--- config.mk ---
export PLATFORM = asap7
export DESIGN_NAME = unsigned_calc_seq_v_flat
export DESIGN_NICKNAME = d
export VERILOG_FILES = /design/src/rtl/unsigned_calc_seq_v_if.sv /design/src/rtl/unsigned_calc_seq_v.sv /design/src/flat_wrapper.sv
export SDC_FILE = /design/constraint.sdc
export NUM_CORES = 1
export LEC_CHECK = 0
export BUFFER_PORTS_ARGS = -buffer_cell BUFx2_ASAP7_75t_R
export CORE_AREA = 1 1 10.1 7.6
export CORNER = WC
export CTS_CLUSTER_SIZE = 30
export DETAILED_ROUTE_END_ITERATION = 10
export DIE_AREA = 0 0 11.1 8.6
export GPL_TIMING_DRIVEN = 0
export PLACE_DENSITY_LB_ADDON = 0.3
export SYNTH_ARGS = -nofsm -noshare
export SYNTH_HDL_FRONTEND = slang
export SYNTH_SLANG_ARGS = --single-unit
--- constraint.sdc ---
# times in ps, capacitances in fF
create_clock -name i_clk -period 1290 [get_ports i_clk]
set_input_delay 129 -clock i_clk [delete_from_list [all_inputs] [get_ports i_clk]]
set_output_delay 129 -clock i_clk [all_outputs]
set_load 1 [all_outputs]
--- src/rtl/unsigned_calc_seq_v_if.sv ---
// Operand/result handshake bundle for unsigned_calc_seq_v.
// o_ovf is present only when CALC_SEQ_OVF_EN is defined.
interface unsigned_calc_seq_v_if;
  logic       i_valid;
  logic       o_ready;
  logic [3:0] i_au;
  logic [3:0] i_bu;
  logic [3:0] i_cu;
  logic       o_valid;
  logic       i_ready;
  logic [8:0] o_fu;
`ifdef CALC_SEQ_OVF_EN
  logic       o_ovf;
`endif

  modport master (
    output i_valid, i_au, i_bu, i_cu, i_ready,
`ifdef CALC_SEQ_OVF_EN
    input  o_ovf,
`endif
    input  o_ready, o_valid, o_fu
  );

  modport slave (
    input  i_valid, i_au, i_bu, i_cu, i_ready,
`ifdef CALC_SEQ_OVF_EN
    output o_ovf,
`endif
    output o_ready, o_valid, o_fu
  );
endinterface

--- src/rtl/unsigned_calc_seq_v.sv ---
// Sequenced f = 7a - 3b + 6c on one shared 9-bit adder/subtractor, five ops per result.
// Optional overflow flag o_ovf enabled by defining CALC_SEQ_OVF_EN.
module unsigned_calc_seq_v (
  input  logic                 i_clk,
  input  logic                 i_rst_n,
  unsigned_calc_seq_v_if.slave bus
);
  localparam int unsigned W_OPND = 4;
  localparam int unsigned W_ACC  = 9;

  typedef enum logic [2:0] {
    S_IDLE = 3'd0,
    S_OP1  = 3'd1,
    S_OP2  = 3'd2,
    S_OP3  = 3'd3,
    S_OP4  = 3'd4,
    S_OP5  = 3'd5,
    S_DONE = 3'd6
  } state_t;

  state_t              r_state;
  state_t              w_next;
  logic [W_OPND-1:0]   r_a;
  logic [W_OPND-1:0]   r_b;
  logic [W_OPND-1:0]   r_c;
  logic [W_ACC-1:0]    r_acc;
  logic [W_ACC-1:0]    r_fu;
  logic [W_ACC-1:0]    w_opnd;
  logic                w_sub;
  logic [W_ACC-1:0]    w_sum;

  // Schedule: next state plus the operand/direction fed to the shared adder
  always_comb begin
    w_next = r_state;
    w_opnd = '0;
    w_sub  = 1'b0;
    case (r_state)
      S_IDLE: if (bus.i_valid) w_next = S_OP1;
      S_OP1: begin
        w_opnd = W_ACC'(r_a);
        w_sub  = 1'b1;
        w_next = S_OP2;
      end
      S_OP2: begin
        w_opnd = W_ACC'({r_b, 2'b00});
        w_sub  = 1'b1;
        w_next = S_OP3;
      end
      S_OP3: begin
        w_opnd = W_ACC'(r_b);
        w_next = S_OP4;
      end
      S_OP4: begin
        w_opnd = W_ACC'({r_c, 3'b000});
        w_next = S_OP5;
      end
      S_OP5: begin
        w_opnd = W_ACC'({r_c, 1'b0});
        w_sub  = 1'b1;
        w_next = S_DONE;
      end
      S_DONE:  if (bus.i_ready) w_next = S_IDLE;
      default: w_next = S_IDLE;
    endcase
  end

  // Invert-and-carry-in subtraction; carry-out is dropped since no intermediate wraps
  assign w_sum = r_acc + (w_opnd ^ {W_ACC{w_sub}}) + W_ACC'(w_sub);

  always_ff @(posedge i_clk or negedge i_rst_n) begin
    if (!i_rst_n) r_state <= S_IDLE;
    else          r_state <= w_next;
  end

  always_ff @(posedge i_clk or negedge i_rst_n) begin
    if (!i_rst_n) begin
      r_a   <= '0;
      r_b   <= '0;
      r_c   <= '0;
      r_acc <= '0;
      r_fu  <= '0;
    end else begin
      case (r_state)
        S_IDLE: begin
          if (bus.i_valid) begin
            r_a   <= bus.i_au;
            r_b   <= bus.i_bu;
            r_c   <= bus.i_cu;
            r_acc <= W_ACC'({bus.i_au, 3'b000});
          end
        end
        S_OP1, S_OP2, S_OP3, S_OP4: r_acc <= w_sum;
        S_OP5:                      r_fu  <= w_sum;
        default: ;
      endcase
    end
  end

`ifdef CALC_SEQ_OVF_EN
  logic r_ovf;

  // Result never drops below -128, so overflow is exactly a non-negative value above 127
  always_ff @(posedge i_clk or negedge i_rst_n) begin
    if (!i_rst_n)               r_ovf <= 1'b0;
    else if (r_state == S_OP5)  r_ovf <= ~w_sum[W_ACC-1] & w_sum[W_ACC-2];
  end

  assign bus.o_ovf = r_ovf;
`endif

  assign bus.o_ready = (r_state == S_IDLE);
  assign bus.o_valid = (r_state == S_DONE);
  assign bus.o_fu    = r_fu;
endmodule
--- src/flat_wrapper.sv ---
// flat-port wrapper written by rule: the top's interface ports become plain ports
module unsigned_calc_seq_v_flat 
  (i_clk, i_rst_n, bus_i_valid, bus_i_au, bus_i_bu, bus_i_cu, bus_i_ready, bus_o_ready, bus_o_valid, bus_o_fu);
  unsigned_calc_seq_v_if bus_i ();
  input  logic i_clk;
  input  logic i_rst_n;
  input wire logic [$bits(bus_i.i_valid)-1:0] bus_i_valid;
  input wire logic [$bits(bus_i.i_au)-1:0] bus_i_au;
  input wire logic [$bits(bus_i.i_bu)-1:0] bus_i_bu;
  input wire logic [$bits(bus_i.i_cu)-1:0] bus_i_cu;
  input wire logic [$bits(bus_i.i_ready)-1:0] bus_i_ready;
  output wire logic [$bits(bus_i.o_ready)-1:0] bus_o_ready;
  output wire logic [$bits(bus_i.o_valid)-1:0] bus_o_valid;
  output wire logic [$bits(bus_i.o_fu)-1:0] bus_o_fu;
  assign bus_i.i_valid = bus_i_valid;
  assign bus_i.i_au = bus_i_au;
  assign bus_i.i_bu = bus_i_bu;
  assign bus_i.i_cu = bus_i_cu;
  assign bus_i.i_ready = bus_i_ready;
  assign bus_o_ready = bus_i.o_ready;
  assign bus_o_valid = bus_i.o_valid;
  assign bus_o_fu = bus_i.o_fu;
  unsigned_calc_seq_v u_core (.i_clk(i_clk), .i_rst_n(i_rst_n), .bus(bus_i));
endmodule
==> metrics.md, run 1 <==
| Metric | Value |
|---|---|
| Die X | 11.10 um |
| Largest net degree at the start of global routing | 34 |
| Final WS setup | 470.0 ps |
| RSZ-0062 raised after global routing | false |
| Setup crit start | u_core.r_state[1]$_DFFE_PN0P_ |
| Hold Vio Cnt, Final | 0 |
| Data arrival, critical path | 871 ps |
| R2R setup slack | 470 ps |
| First-pass GRT wire length | 986 um |
| Worst skew pair latency | 78 ps |
| Hold buffers post-CTS | 0 |
| Worst Path Required | 1341 ps |
| PostCTS Resize Cnt | 0 |
| Vias in the first global route | 2126 |
| Synth Area per Inst | 0.1376 um2 |
| Crit path to | u_core.r_acc[7]$_DFFE_PN0P_ |
| Overflow after GRT | 0 |
| CTS sink cnt | 33 |
| Final Cell Area | 38.84 um2 |
| Share of cells above drive strength 1 | 34.63% |
| Nets | 326 |
| Mapped Cells | 243 |
| Area occupied by multi-input gates | 18.30 um2 |
| Number of fill cells | 335 |
| Library cells used by synthesis | 34 |
| CP Launch Type | flop |
| Synthesized area | 33.43 um2 |
| Post-synth top area cell | DFFASRHQNx1 |
| Yosys warns | 1 |
| Setup-failing EPs final | 0 |
| MaxCap Viol Count | 0 |
| Worst r2r path cells | 14 |
| # rows | 24 |
| Crit path capture type | flop |
| Initial DRC count | 63 |
| Routed len/inst | 1.725 um |
| Peak fanout along the critical path | 10 |
| Async SR Flop Fraction | 100.0% |
| Layout overhead on the synthesized area | 16.18% |
| Post-route DRC | 0 |
| CTS clock-pin slew for the worst setup and hold paths | 52 ps |
| Max Clock Skew | 7.437 ps |
| Post-synth top area share | 37.42% |
| CTS root buffer | BUFx2 |
| FF-to-FF End | u_core.r_acc[7]$_DFFE_PN0P_ |
| Final Max Slew Viols | 0 |
| Core box area | 58.79 um2 |
| Reg area | 12.51 um2 |
| Die area | 95.46 um2 |
| TritonCTS clock tree | done |
| Die height | 8.600 um |
| Worst slack at placement | 485.0 ps |
| Detailed placement HPWL | 474 um |
| GP Congestion | 0.5377 |
| Worst Tran Pin Value | 222.7 ps |
| Most common cell in the synthesized netlist | DFFASRHQNx1 |
| Initial Util | 56.87% |
| Number of nets with antenna violations after routing | 0 |
| Via density per instance | 6.709 |
| Routed via count | 2395 |
| # diodes | 0 |
| Commonest cells post-synth | DFFASRHQNx1 (33), AO21x1 (30), NOR2x1 (23), INVx1 (22) |
| Area post-placement | 38.13 um2 |
| Ys flop type | DFFASRHQNx1 |
| Status | completed |
| Fin crit share | 63.57% |
| RR Startpoint | u_core.r_state[1]$_DFFE_PN0P_ |
| CTS buffer count | 5 |
| GRT Overall Usage | 8.129% |
| Final critical-path required period | 820.0 ps |
| Final TNS setup | 0 ps |
| Seq cells post-synth | 33 |
| Detailed Route WL | 616 um |
| Clock Path Buffers | 2 |
| H-tree Lvls | 2 |
| Max_slew headroom | 30.41% |
| Post-CTS Setup Bufs | 0 |
| Fmax | 1220 MHz |
| Drt pass-1 iters | 4 |
| I/O Buffers | 26 |
| Top post-synthesis cells by area | DFFASRHQNx1 (37%), AO21x1 (7.8%), NOR2x1 (6.0%), XNOR2x2 (4.8%), OA21x2 (4.0%) |
| Hold_sp | bus_i_cu[3] |
| Crit path kind | flop to flop |
| I/O pins | 27 |
| Hold Path Class | input pin to flop |
| Post-synthesis sequential area ratio | 37.42% |
-- worst min-delay path by stage --
stage                                              to  slack, ps  cells past startpoint
after detailed placement  u_core.r_acc[8]$_DFFE_PN0P_         87                      1
after global routing        u_core.r_b[0]$_DFFE_PN0P_         62                      2
after floorplan           u_core.r_acc[8]$_DFFE_PN0P_         80                      1
final                       u_core.r_c[3]$_DFFE_PN0P_         72                      2
after global placement    u_core.r_acc[8]$_DFFE_PN0P_         84                      1
after CTS                   u_core.r_b[0]$_DFFE_PN0P_         70                      2
-- registers in the layout, summed over array words and instances, names as in the netlist --
signal and count:
u_core.bus.o_fu 9, u_core.r_b 4, u_core.r_state 3, u_core.r_a 4, u_core.r_c 4, u_core.r_acc 9
-- worst max-delay path, stage by stage, from the launching register on --
cell and delay (ps):
DFFASRHQNx1 130, BUFx2 70, NAND2x1 29, OA21x2 34
AND3x1 51, NAND2x1 28, OA21x2 35, FAx1 47
INVx1 52, FAx1 66, AO22x1 66, AOI211x1 51
OR3x1 55, OA211x2 55, AOI21x1 20
-- logic make-up after synthesis --
group / share of synthesized area [%]
AO/OA/AOI/OAI: 27.56
buffers and inverters: 7.719
AND/OR/NAND/NOR: 18.53
XOR/XNOR: 6.236
flip-flops: 37.42
other: 0.1308
adder cells (fa/ha/maj): 2.399
-- area by class of cell --
type / instances / share of cell area, %
Inverter: 24 / 2.853
Tap cell: 48 / 3.604
Buffer: 15 / 3.791
Multi-Input combinational cell: 170 / 47.11
Tie cell: 33 / 3.716
Clock inverter: 2 / 0.3754
Clock buffer: 6 / 1.464
Sequential cell: 33 / 32.21
Timing Repair Buffer: 26 / 4.880
-- per-layer routing --
| layer | global-route usage, % | part of all wire [%] | wire (um) | vias to the layer above |
|---|---|---|---|---|
| M2 | 21.00 | 42 | 261 | 1302 |
| M4 | 2.930 | 11 | 70 | 16 |
| M1 | - | - | - | 917 |
| M5 | 2.275 | 2.6 | 16 | 0 |
| M6 | 0 | 0 | 0 | 0 |
| M3 | 13.78 | 43 | 267 | 160 |
| M7 | 0 | 0 | 0 | - |
-- through the flow --
| step | hold WS [ps] | util, % | std cells |
|---|---|---|---|
| global route | 62.25 | 66.07 | 357 |
| detailed placement | 86.78 | 64.86 | 349 |
| finish | 72.30 | 66.07 | 357 |
| CTS | 69.54 | 66.07 | 357 |
| floorplan | 79.78 | - | 275 |
| global placement | 83.74 | 64.86 | 349 |
-- cell usage in the layout (no fill, tap or decap), types with 10 or more instances in the layout --
cell / instances
BUFx2: 42
DFFASRHQNx1: 33
TIEHIx1: 33
AO21x1: 30
NOR2x1: 23
INVx1: 22
AND2x2: 13
NAND2x1: 13
OA21x2: 13
XNOR2x2: 10
Power of run 1 is left out: the tool's default activity adds up to more than one toggle a clock period on the data nets, which glitch-free logic cannot reach.
==> run 2: changes to the inputs <==
--- a/config.mk
+++ b/config.mk
@@ -5,12 +5,13 @@
 export SDC_FILE = /design/constraint.sdc
 export NUM_CORES = 1
 export LEC_CHECK = 0
+export ABC_AREA = 1
 export BUFFER_PORTS_ARGS = -buffer_cell BUFx2_ASAP7_75t_R
-export CORE_AREA = 1 1 10.1 7.6
+export CORE_AREA = 1 1 11.1 8.3
 export CORNER = WC
 export CTS_CLUSTER_SIZE = 30
 export DETAILED_ROUTE_END_ITERATION = 10
-export DIE_AREA = 0 0 11.1 8.6
+export DIE_AREA = 0 0 12.1 9.3
 export GPL_TIMING_DRIVEN = 0
 export PLACE_DENSITY_LB_ADDON = 0.3
 export SYNTH_ARGS = -nofsm -noshare
==> constraint.sdc (replaced) <==
# times in ps, capacitances in fF
create_clock -name i_clk -period 682 [get_ports i_clk]
set_input_delay 68.2 -clock i_clk [delete_from_list [all_inputs] [get_ports i_clk]]
set_output_delay 68.2 -clock i_clk [all_outputs]
set_load 1 [all_outputs]
==> run 2 against run 1 <==
  * Hold slack worse by 65 ps
  * Cell area up 13%
  * Register-to-register slack worse by 450 ps
  * Sequential share of layout area down 3.6 points
  * Cell count up 16%
  * Fmax up 24%
  * Critical path type unchanged
==> metrics.md, run 2 <==
| Metric | Value |
|---|---|
| Hold Path Class | input pin to flop |
| Data arrival, critical path | 705 ps |
| R2R setup slack | 22 ps |
| Top post-synthesis cells by area | DFFASRHQNx1 (34%), OAI21x1 (8.2%), AOI21x1 (6.9%), NOR2x1 (6.8%), INVx1 (5.8%) |
| Worst skew pair latency | 82 ps |
| Nets | 378 |
| Crit path capture type | flop |
| CTS sink cnt | 33 |
| Synth Area per Inst | 0.1300 um2 |
| Worst Tran Pin Value | 222.9 ps |
| TritonCTS clock tree | done |
| RSZ-0062 raised after global routing | false |
| Worst r2r path cells | 17 |
| Detailed placement HPWL | 565.7 um |
| Crit path to | u_core.r_acc[4]$_DFFE_PN0P_ |
| Mapped Cells | 285 |
| Detailed Route WL | 705 um |
| Library cells used by synthesis | 34 |
| Placed instance count | 395 |
| I/O Buffers | 26 |
| Vias in the first global route | 2416 |
| Initial Util | 52.56% |
| Cells along the critical path | BUFx12f > INVx8 > NOR2x2 > NAND2x2 > NAND3x2 > INVx4 > NOR2x1 > AO21x1 > FAx1 > BUFx3 > AND2x2 > INVx1 > OAI21x1 > AOI21x1 > XOR2x2 > NOR2x1 > OAI22x1 |
| Routed via count | 2671 |
| RR Startpoint | u_core.r_state[1]$_DFFE_PN0P_ |
| Fmax | 1516 MHz |
| GR peak layer | M2 |
| CTS clock-pin slew for the worst setup and hold paths | 56 ps |
| CTS root buffer | BUFx2 |
| Synthesized area | 37.06 um2 |
| Initial DRC count | 66 |
| Via density per instance | 6.467 |
| # rows | 26 |
| Max incr delay on CP | 113 ps |
| Slowest stage cell, crit path | DFFASRHQNx1 |
| Post-synth top area cell | DFFASRHQNx1 |
| Status | completed |
| I/O pins | 27 |
| Max Clock Skew | 9.619 ps |
| CP Launch Type | flop |
| Most frequent cells in the layout | INVx1 (49), BUFx2 (46), DFFASRHQNx1 (33), TIEHIx1 (33), NOR2x1 (28) |
| Yosys warns | 1 |
| Number of nets with antenna violations after routing | 0 |
| Post-route DRC | 0 |
| Clock Path Buffers | 2 |
| Overflow after GRT | 0 |
| Commonest cells post-synth | INVx1 (49), DFFASRHQNx1 (33), NOR2x1 (29), OAI21x1 (26), AOI21x1 (22) |
| Final instance count without filler cells | 413 |
| Fin crit share | 96.73% |
| # diodes | 0 |
| Die area | 112.5 um2 |
| Share of cells above drive strength 1 | 24.93% |
| Final Max Slew Viols | 0 |
| Number of fill cells | 398 |
| Most common cell in the synthesized netlist | INVx1 |
| FF-to-FF End | u_core.r_acc[4]$_DFFE_PN0P_ |
| Ys flop type | DFFASRHQNx1 |
| GRT Overall Usage | 8.091% |
| First-pass GRT wire length | 1162 um |
| Largest net degree at the start of global routing | 34 |
| Crit path kind | flop to flop |
| H-tree Lvls | 2 |
| CTS buffer count | 5 |
| MaxCap Viol Count | 0 |
| Peak fanout along the critical path | 7 |
| Core box area | 70.51 um2 |
| Crit path top cell by count | NOR2x1 |
| Async SR Flop Fraction | 100.0% |
| Drt pass-1 iters | 4 |
| Final critical-path required period | 659.7 ps |
| Layout overhead on the synthesized area | 18.18% |
| Post-synthesis sequential area ratio | 33.75% |
| Die height | 9.300 um |
| Die X | 12.10 um |
| GR Layer Usage M2 | 20.46% |
| GRT M4 Usage | 2.659% |
| Hold Vio Cnt, Final | 0 |
| Max_slew headroom | 30.35% |
| GRT M3 Usage | 14.26% |
| Seq cells post-synth | 33 |
| Setup-failing EPs final | 0 |
| Most common cell after layout, fill and taps aside | INVx1 |
| Worst Path Required | 727 ps |
| Routed len/inst | 1.707 um |
| GP Congestion | 0.5647 |
| Post-synth top area share | 33.75% |
| Setup crit start | u_core.r_state[1]$_DFFE_PN0P_ |
-- run 2: what timing repair did --
action                     4_1_cts  5_1_grt
hold buffers                     0        0
resized for setup                3        3
pin swaps                        4        5
setup endpoints to repair       12        8
gates cloned                     0        0
setup buffers                    9        1
-- run 2: final cells by class --
class                      instances  area [um2]  share of cell area, %
buffer                            10       1.152                  2.630
tap                               52       1.516                  3.462
inverter                          56       2.712                  6.192
sequential                        33       12.51                  28.56
tie                               33       1.443                  3.296
clock inverter                     2      0.1604                 0.3662
multi-input combinational        185       21.05                  48.07
timing repair buffer              36       2.712                  6.192
clock buffer                       6      0.5395                  1.232
-- run 2: kinds of logic after synthesis --
kind of cell	Yosys count	share of synthesized area, %
buf+inv	66	10.39
other cells	1	0.1180
simple gates	96	27.50
compound gates	80	24.15
flops	33	33.75
fa+ha+maj	3	1.456
xor+xnor	6	2.636
-- run 2: worst max-delay path: cells and delay by family, from the launching register on --
family,cells,cell delay (ps)
compound gates,4,111
xor+xnor,1,64
fa+ha+maj,1,42
buf+inv,5,141
flops,1,113
simple gates,6,148
-- run 2: routing by layer --
metal	vias up	wire length, um	share of wire [%]
M1	1023	-	-
M2	1468	301	43
M3	157	313	44
M4	23	71	10
M5	0	18	2.6
M6	0	0	0
M7	-	0	0
-- run 2: through the flow --
stage / hold WS (ps) / TNS (ps) / setup slack, ps / utilization [%] / instance area, um2
detailed placement: 87.56 / -282.6 / -59.57 / 59.62 / 42.03
finish: 6.915 / 0 / 22.33 / 62.12 / 43.80
global placement: 85.83 / -214.7 / -53.09 / 59.62 / 42.03
CTS: 6.352 / 0 / 4.502 / 62.01 / 43.73
floorplan: 39.95 / 0 / 4.569 / - / 38.62
global route: 4.134 / 0 / 0.2581 / 62.12 / 43.80
-- run 2: worst min path at each step --
stage / from / endpoint / slack [ps] / cells after the start
2_1_floorplan: i_rst_n / u_core.bus.o_fu[0]$_DFFE_PN0P_ / 40 / 0
3_3_place_gp: u_core.r_acc[1]$_DFFE_PN0P_ / u_core.r_acc[1]$_DFFE_PN0P_ / 86 / 1
3_5_place_dp: u_core.r_acc[1]$_DFFE_PN0P_ / u_core.r_acc[1]$_DFFE_PN0P_ / 88 / 1
4_1_cts: bus_i_bu[1] / u_core.r_b[1]$_DFFE_PN0P_ / 6 / 2
5_1_grt: bus_i_bu[1] / u_core.r_b[1]$_DFFE_PN0P_ / 4 / 2
6_report: bus_i_bu[1] / u_core.r_b[1]$_DFFE_PN0P_ / 7 / 2
Power of run 2 is left out for the same reason.
==> run 3: changes to the inputs <==
--- a/config.mk
+++ b/config.mk
@@ -7,11 +7,11 @@
 export LEC_CHECK = 0
 export ABC_AREA = 1
 export BUFFER_PORTS_ARGS = -buffer_cell BUFx2_ASAP7_75t_R
-export CORE_AREA = 1 1 11.1 8.3
+export CORE_AREA = 1 1 11.7 8.7
 export CORNER = WC
 export CTS_CLUSTER_SIZE = 30
 export DETAILED_ROUTE_END_ITERATION = 10
-export DIE_AREA = 0 0 12.1 9.3
+export DIE_AREA = 0 0 12.7 9.7
 export GPL_TIMING_DRIVEN = 0
 export PLACE_DENSITY_LB_ADDON = 0.3
 export SYNTH_ARGS = -nofsm -noshare
==> run 3 against run 2 <==
  * First-iteration DRC count shrank 35%
  * Global-route usage shrank 0.65 points
  * Fmax is essentially flat
  * Critical path depth is the same
  * Cell area grew 0.97%
  * Sequential share of layout area shrank 0.27 points
  * Sequential cell count is the same
  * Non-clock buffer count grew 2
  * Via count shrank 0.30%
==> metrics.md, run 3 (same netlist as run 2, synthesis figures left out) <==
| Metric | Value |
|---|---|
| # diodes | 0 |
| Initial Util | 46.08% |
| Final TNS setup | 0 ps |
| Reg area | 12.51 um2 |
| Final Cell Area | 44.22 um2 |
| Die X | 12.70 um |
| I/O pins | 27 |
| Fin crit share | 96.67% |
| # rows | 28 |
| Worst skew pair latency | 80 ps |
| CTS buffer count | 5 |
| Detailed Route WL | 714 um |
| Top delay family on crit path | compound AO/OA/AOI/OAI gates |
| Die area | 123.2 um2 |
| H-tree Lvls | 2 |
| Number of nets with antenna violations after routing | 0 |
| Routed via count | 2663 |
| Crit path kind | flop to flop |
| Cells along the critical path | BUFx12f > INVx2 > NOR2x2 > NAND2x2 > INVx1 > AO22x2 > NOR2x1 > AO21x1 > FAx1 > INVx1 > FAx1 > INVx1 > OAI21x1 > AND2x2 > OAI21x1 > AOI21x1 > OAI21x1 |
| Number of fill cells | 427 |
| Buf+Inv Stages, Crit Path | 5 |
| CP Launch Type | flop |
| Fmax | 1517 MHz |
| Detailed placement HPWL | 573.7 um |
| GP Congestion | 0.5588 |
| CTS sink cnt | 33 |
| Area post-placement | 42.15 um2 |
| Largest net degree at the start of global routing | 34 |
| First-pass GRT wire length | 1185 um |
| Peak fanout along the critical path | 7 |
| GRT Overall Usage | 7.445% |
| Overflow after GRT | 0 |
| Data arrival, critical path | 710 ps |
| Setup-failing EPs final | 0 |
| Utilization after layout | 54.99% |
| Max Clock Skew | 5.495 ps |
| Worst Tran Pin Value | 231.8 ps |
| Status | completed |
| Initial DRC count | 43 |
| Clock Path Buffers | 2 |
| Routed len/inst | 1.704 um |
| Area occupied by multi-input gates | 21.05 um2 |
| Nets | 380 |
| Most common cell after layout, fill and taps aside | INVx1 |
| Final critical-path required period | 659.3 ps |
| MaxCap Viol Count | 0 |
| Slowest stage cell, crit path | DFFASRHQNx1 |
| Hold Path Class | input pin to flop |
| Max_slew headroom | 27.55% |
| CTS root buffer | BUFx4 |
| CTS clock-pin slew for the worst setup and hold paths | 34 ps |
| Post-route DRC | 0 |
| RSZ-0062 raised after global routing | false |
| Die height | 9.700 um |
| Vias in the first global route | 2417 |
| Core box area | 80.42 um2 |
| Hold Vio Cnt, Final | 0 |
| Max incr delay on CP | 107 ps |
| Crit path capture type | flop |
| TritonCTS clock tree | done |
| I/O Buffers | 26 |
| Via density per instance | 6.356 |
| Layout overhead on the synthesized area | 19.32% |
| Drt pass-1 iters | 2 |
| Worst Path Required | 733 ps |
| Share of cells above drive strength 1 | 25.34% |
| Most frequent cells in the layout | INVx1 (49), BUFx2 (43), DFFASRHQNx1 (33), TIEHIx1 (33), NOR2x1 (28) |
| Final Max Slew Viols | 0 |
run 3: cell count changes in the layout (fill, tap and decap cells not counted):
cell,change
INVx2,+1
INVx3,-1
BUFx12f,+1
BUFx2,-3
BUFx4,+5
BUFx12,-1
run 3: final timing paths:
kind	start	endpoint	slack [ps]	depth (start not counted)
min reg2reg	u_core.r_acc[1]$_DFFE_PN0P_	u_core.r_acc[1]$_DFFE_PN0P_	86	1
max reg2reg	u_core.r_state[2]$_DFFE_PN0P_	u_core.r_acc[5]$_DFFE_PN0P_	23	17
max	u_core.r_state[2]$_DFFE_PN0P_	u_core.r_acc[5]$_DFFE_PN0P_	23	17
max in group asynchronous	i_rst_n	u_core.r_acc[1]$_DFFE_PN0P_	601	1
min in group asynchronous	i_rst_n	u_core.bus.o_fu[4]$_DFFE_PN0P_	30	1
min	bus_i_bu[1]	u_core.r_b[1]$_DFFE_PN0P_	15	2
run 3: final cells by class:
| type | count | share of cell area (%) |
|---|---|---|
| plain buffers | 10 | 2.671 |
| clock buffers | 6 | 1.550 |
| clock inverters | 2 | 0.3627 |
| inverters | 56 | 6.100 |
| multi-input cells | 185 | 47.61 |
| flip-flops and latches | 33 | 28.29 |
| well taps | 56 | 3.693 |
| tie cells | 33 | 3.264 |
| repair buffers | 38 | 6.462 |
run 3: per-stage QoR:
stage | setup WS, ps | std cells | hold WS [ps]
global route | 0.7823 | 419 | 11.45
detailed placement | -60.40 | 399 | 85.04
CTS | 6.308 | 417 | 15.51
global placement | -54.10 | 399 | 85.06
finish | 22.74 | 419 | 15.35
floorplan | 4.569 | 317 | 39.95
run 3: routing by layer:
layer | up-vias | routed length (um) | global-route usage [%]
M4 | 16 | 80 | 2.399
M3 | 158 | 319 | 13.20
M7 | - | 0 | 0
M6 | 0 | 0 | 0
M2 | 1461 | 300 | 19.32
M1 | 1028 | - | -
M5 | 0 | 13 | 1.586
run 3: what timing repair did:
| item | CTS | global route |
|---|---|---|
| pin swaps | 4 | 3 |
| setup endpoints to repair | 12 | 6 |
| setup buffers | 10 | 2 |
| hold endpoints to repair | 0 | 0 |
| gates resized for setup | 3 | 1 |
| hold buffers | 0 | 0 |
| gates cloned | 0 | 0 |
Power of run 3 is left out for the same reason.
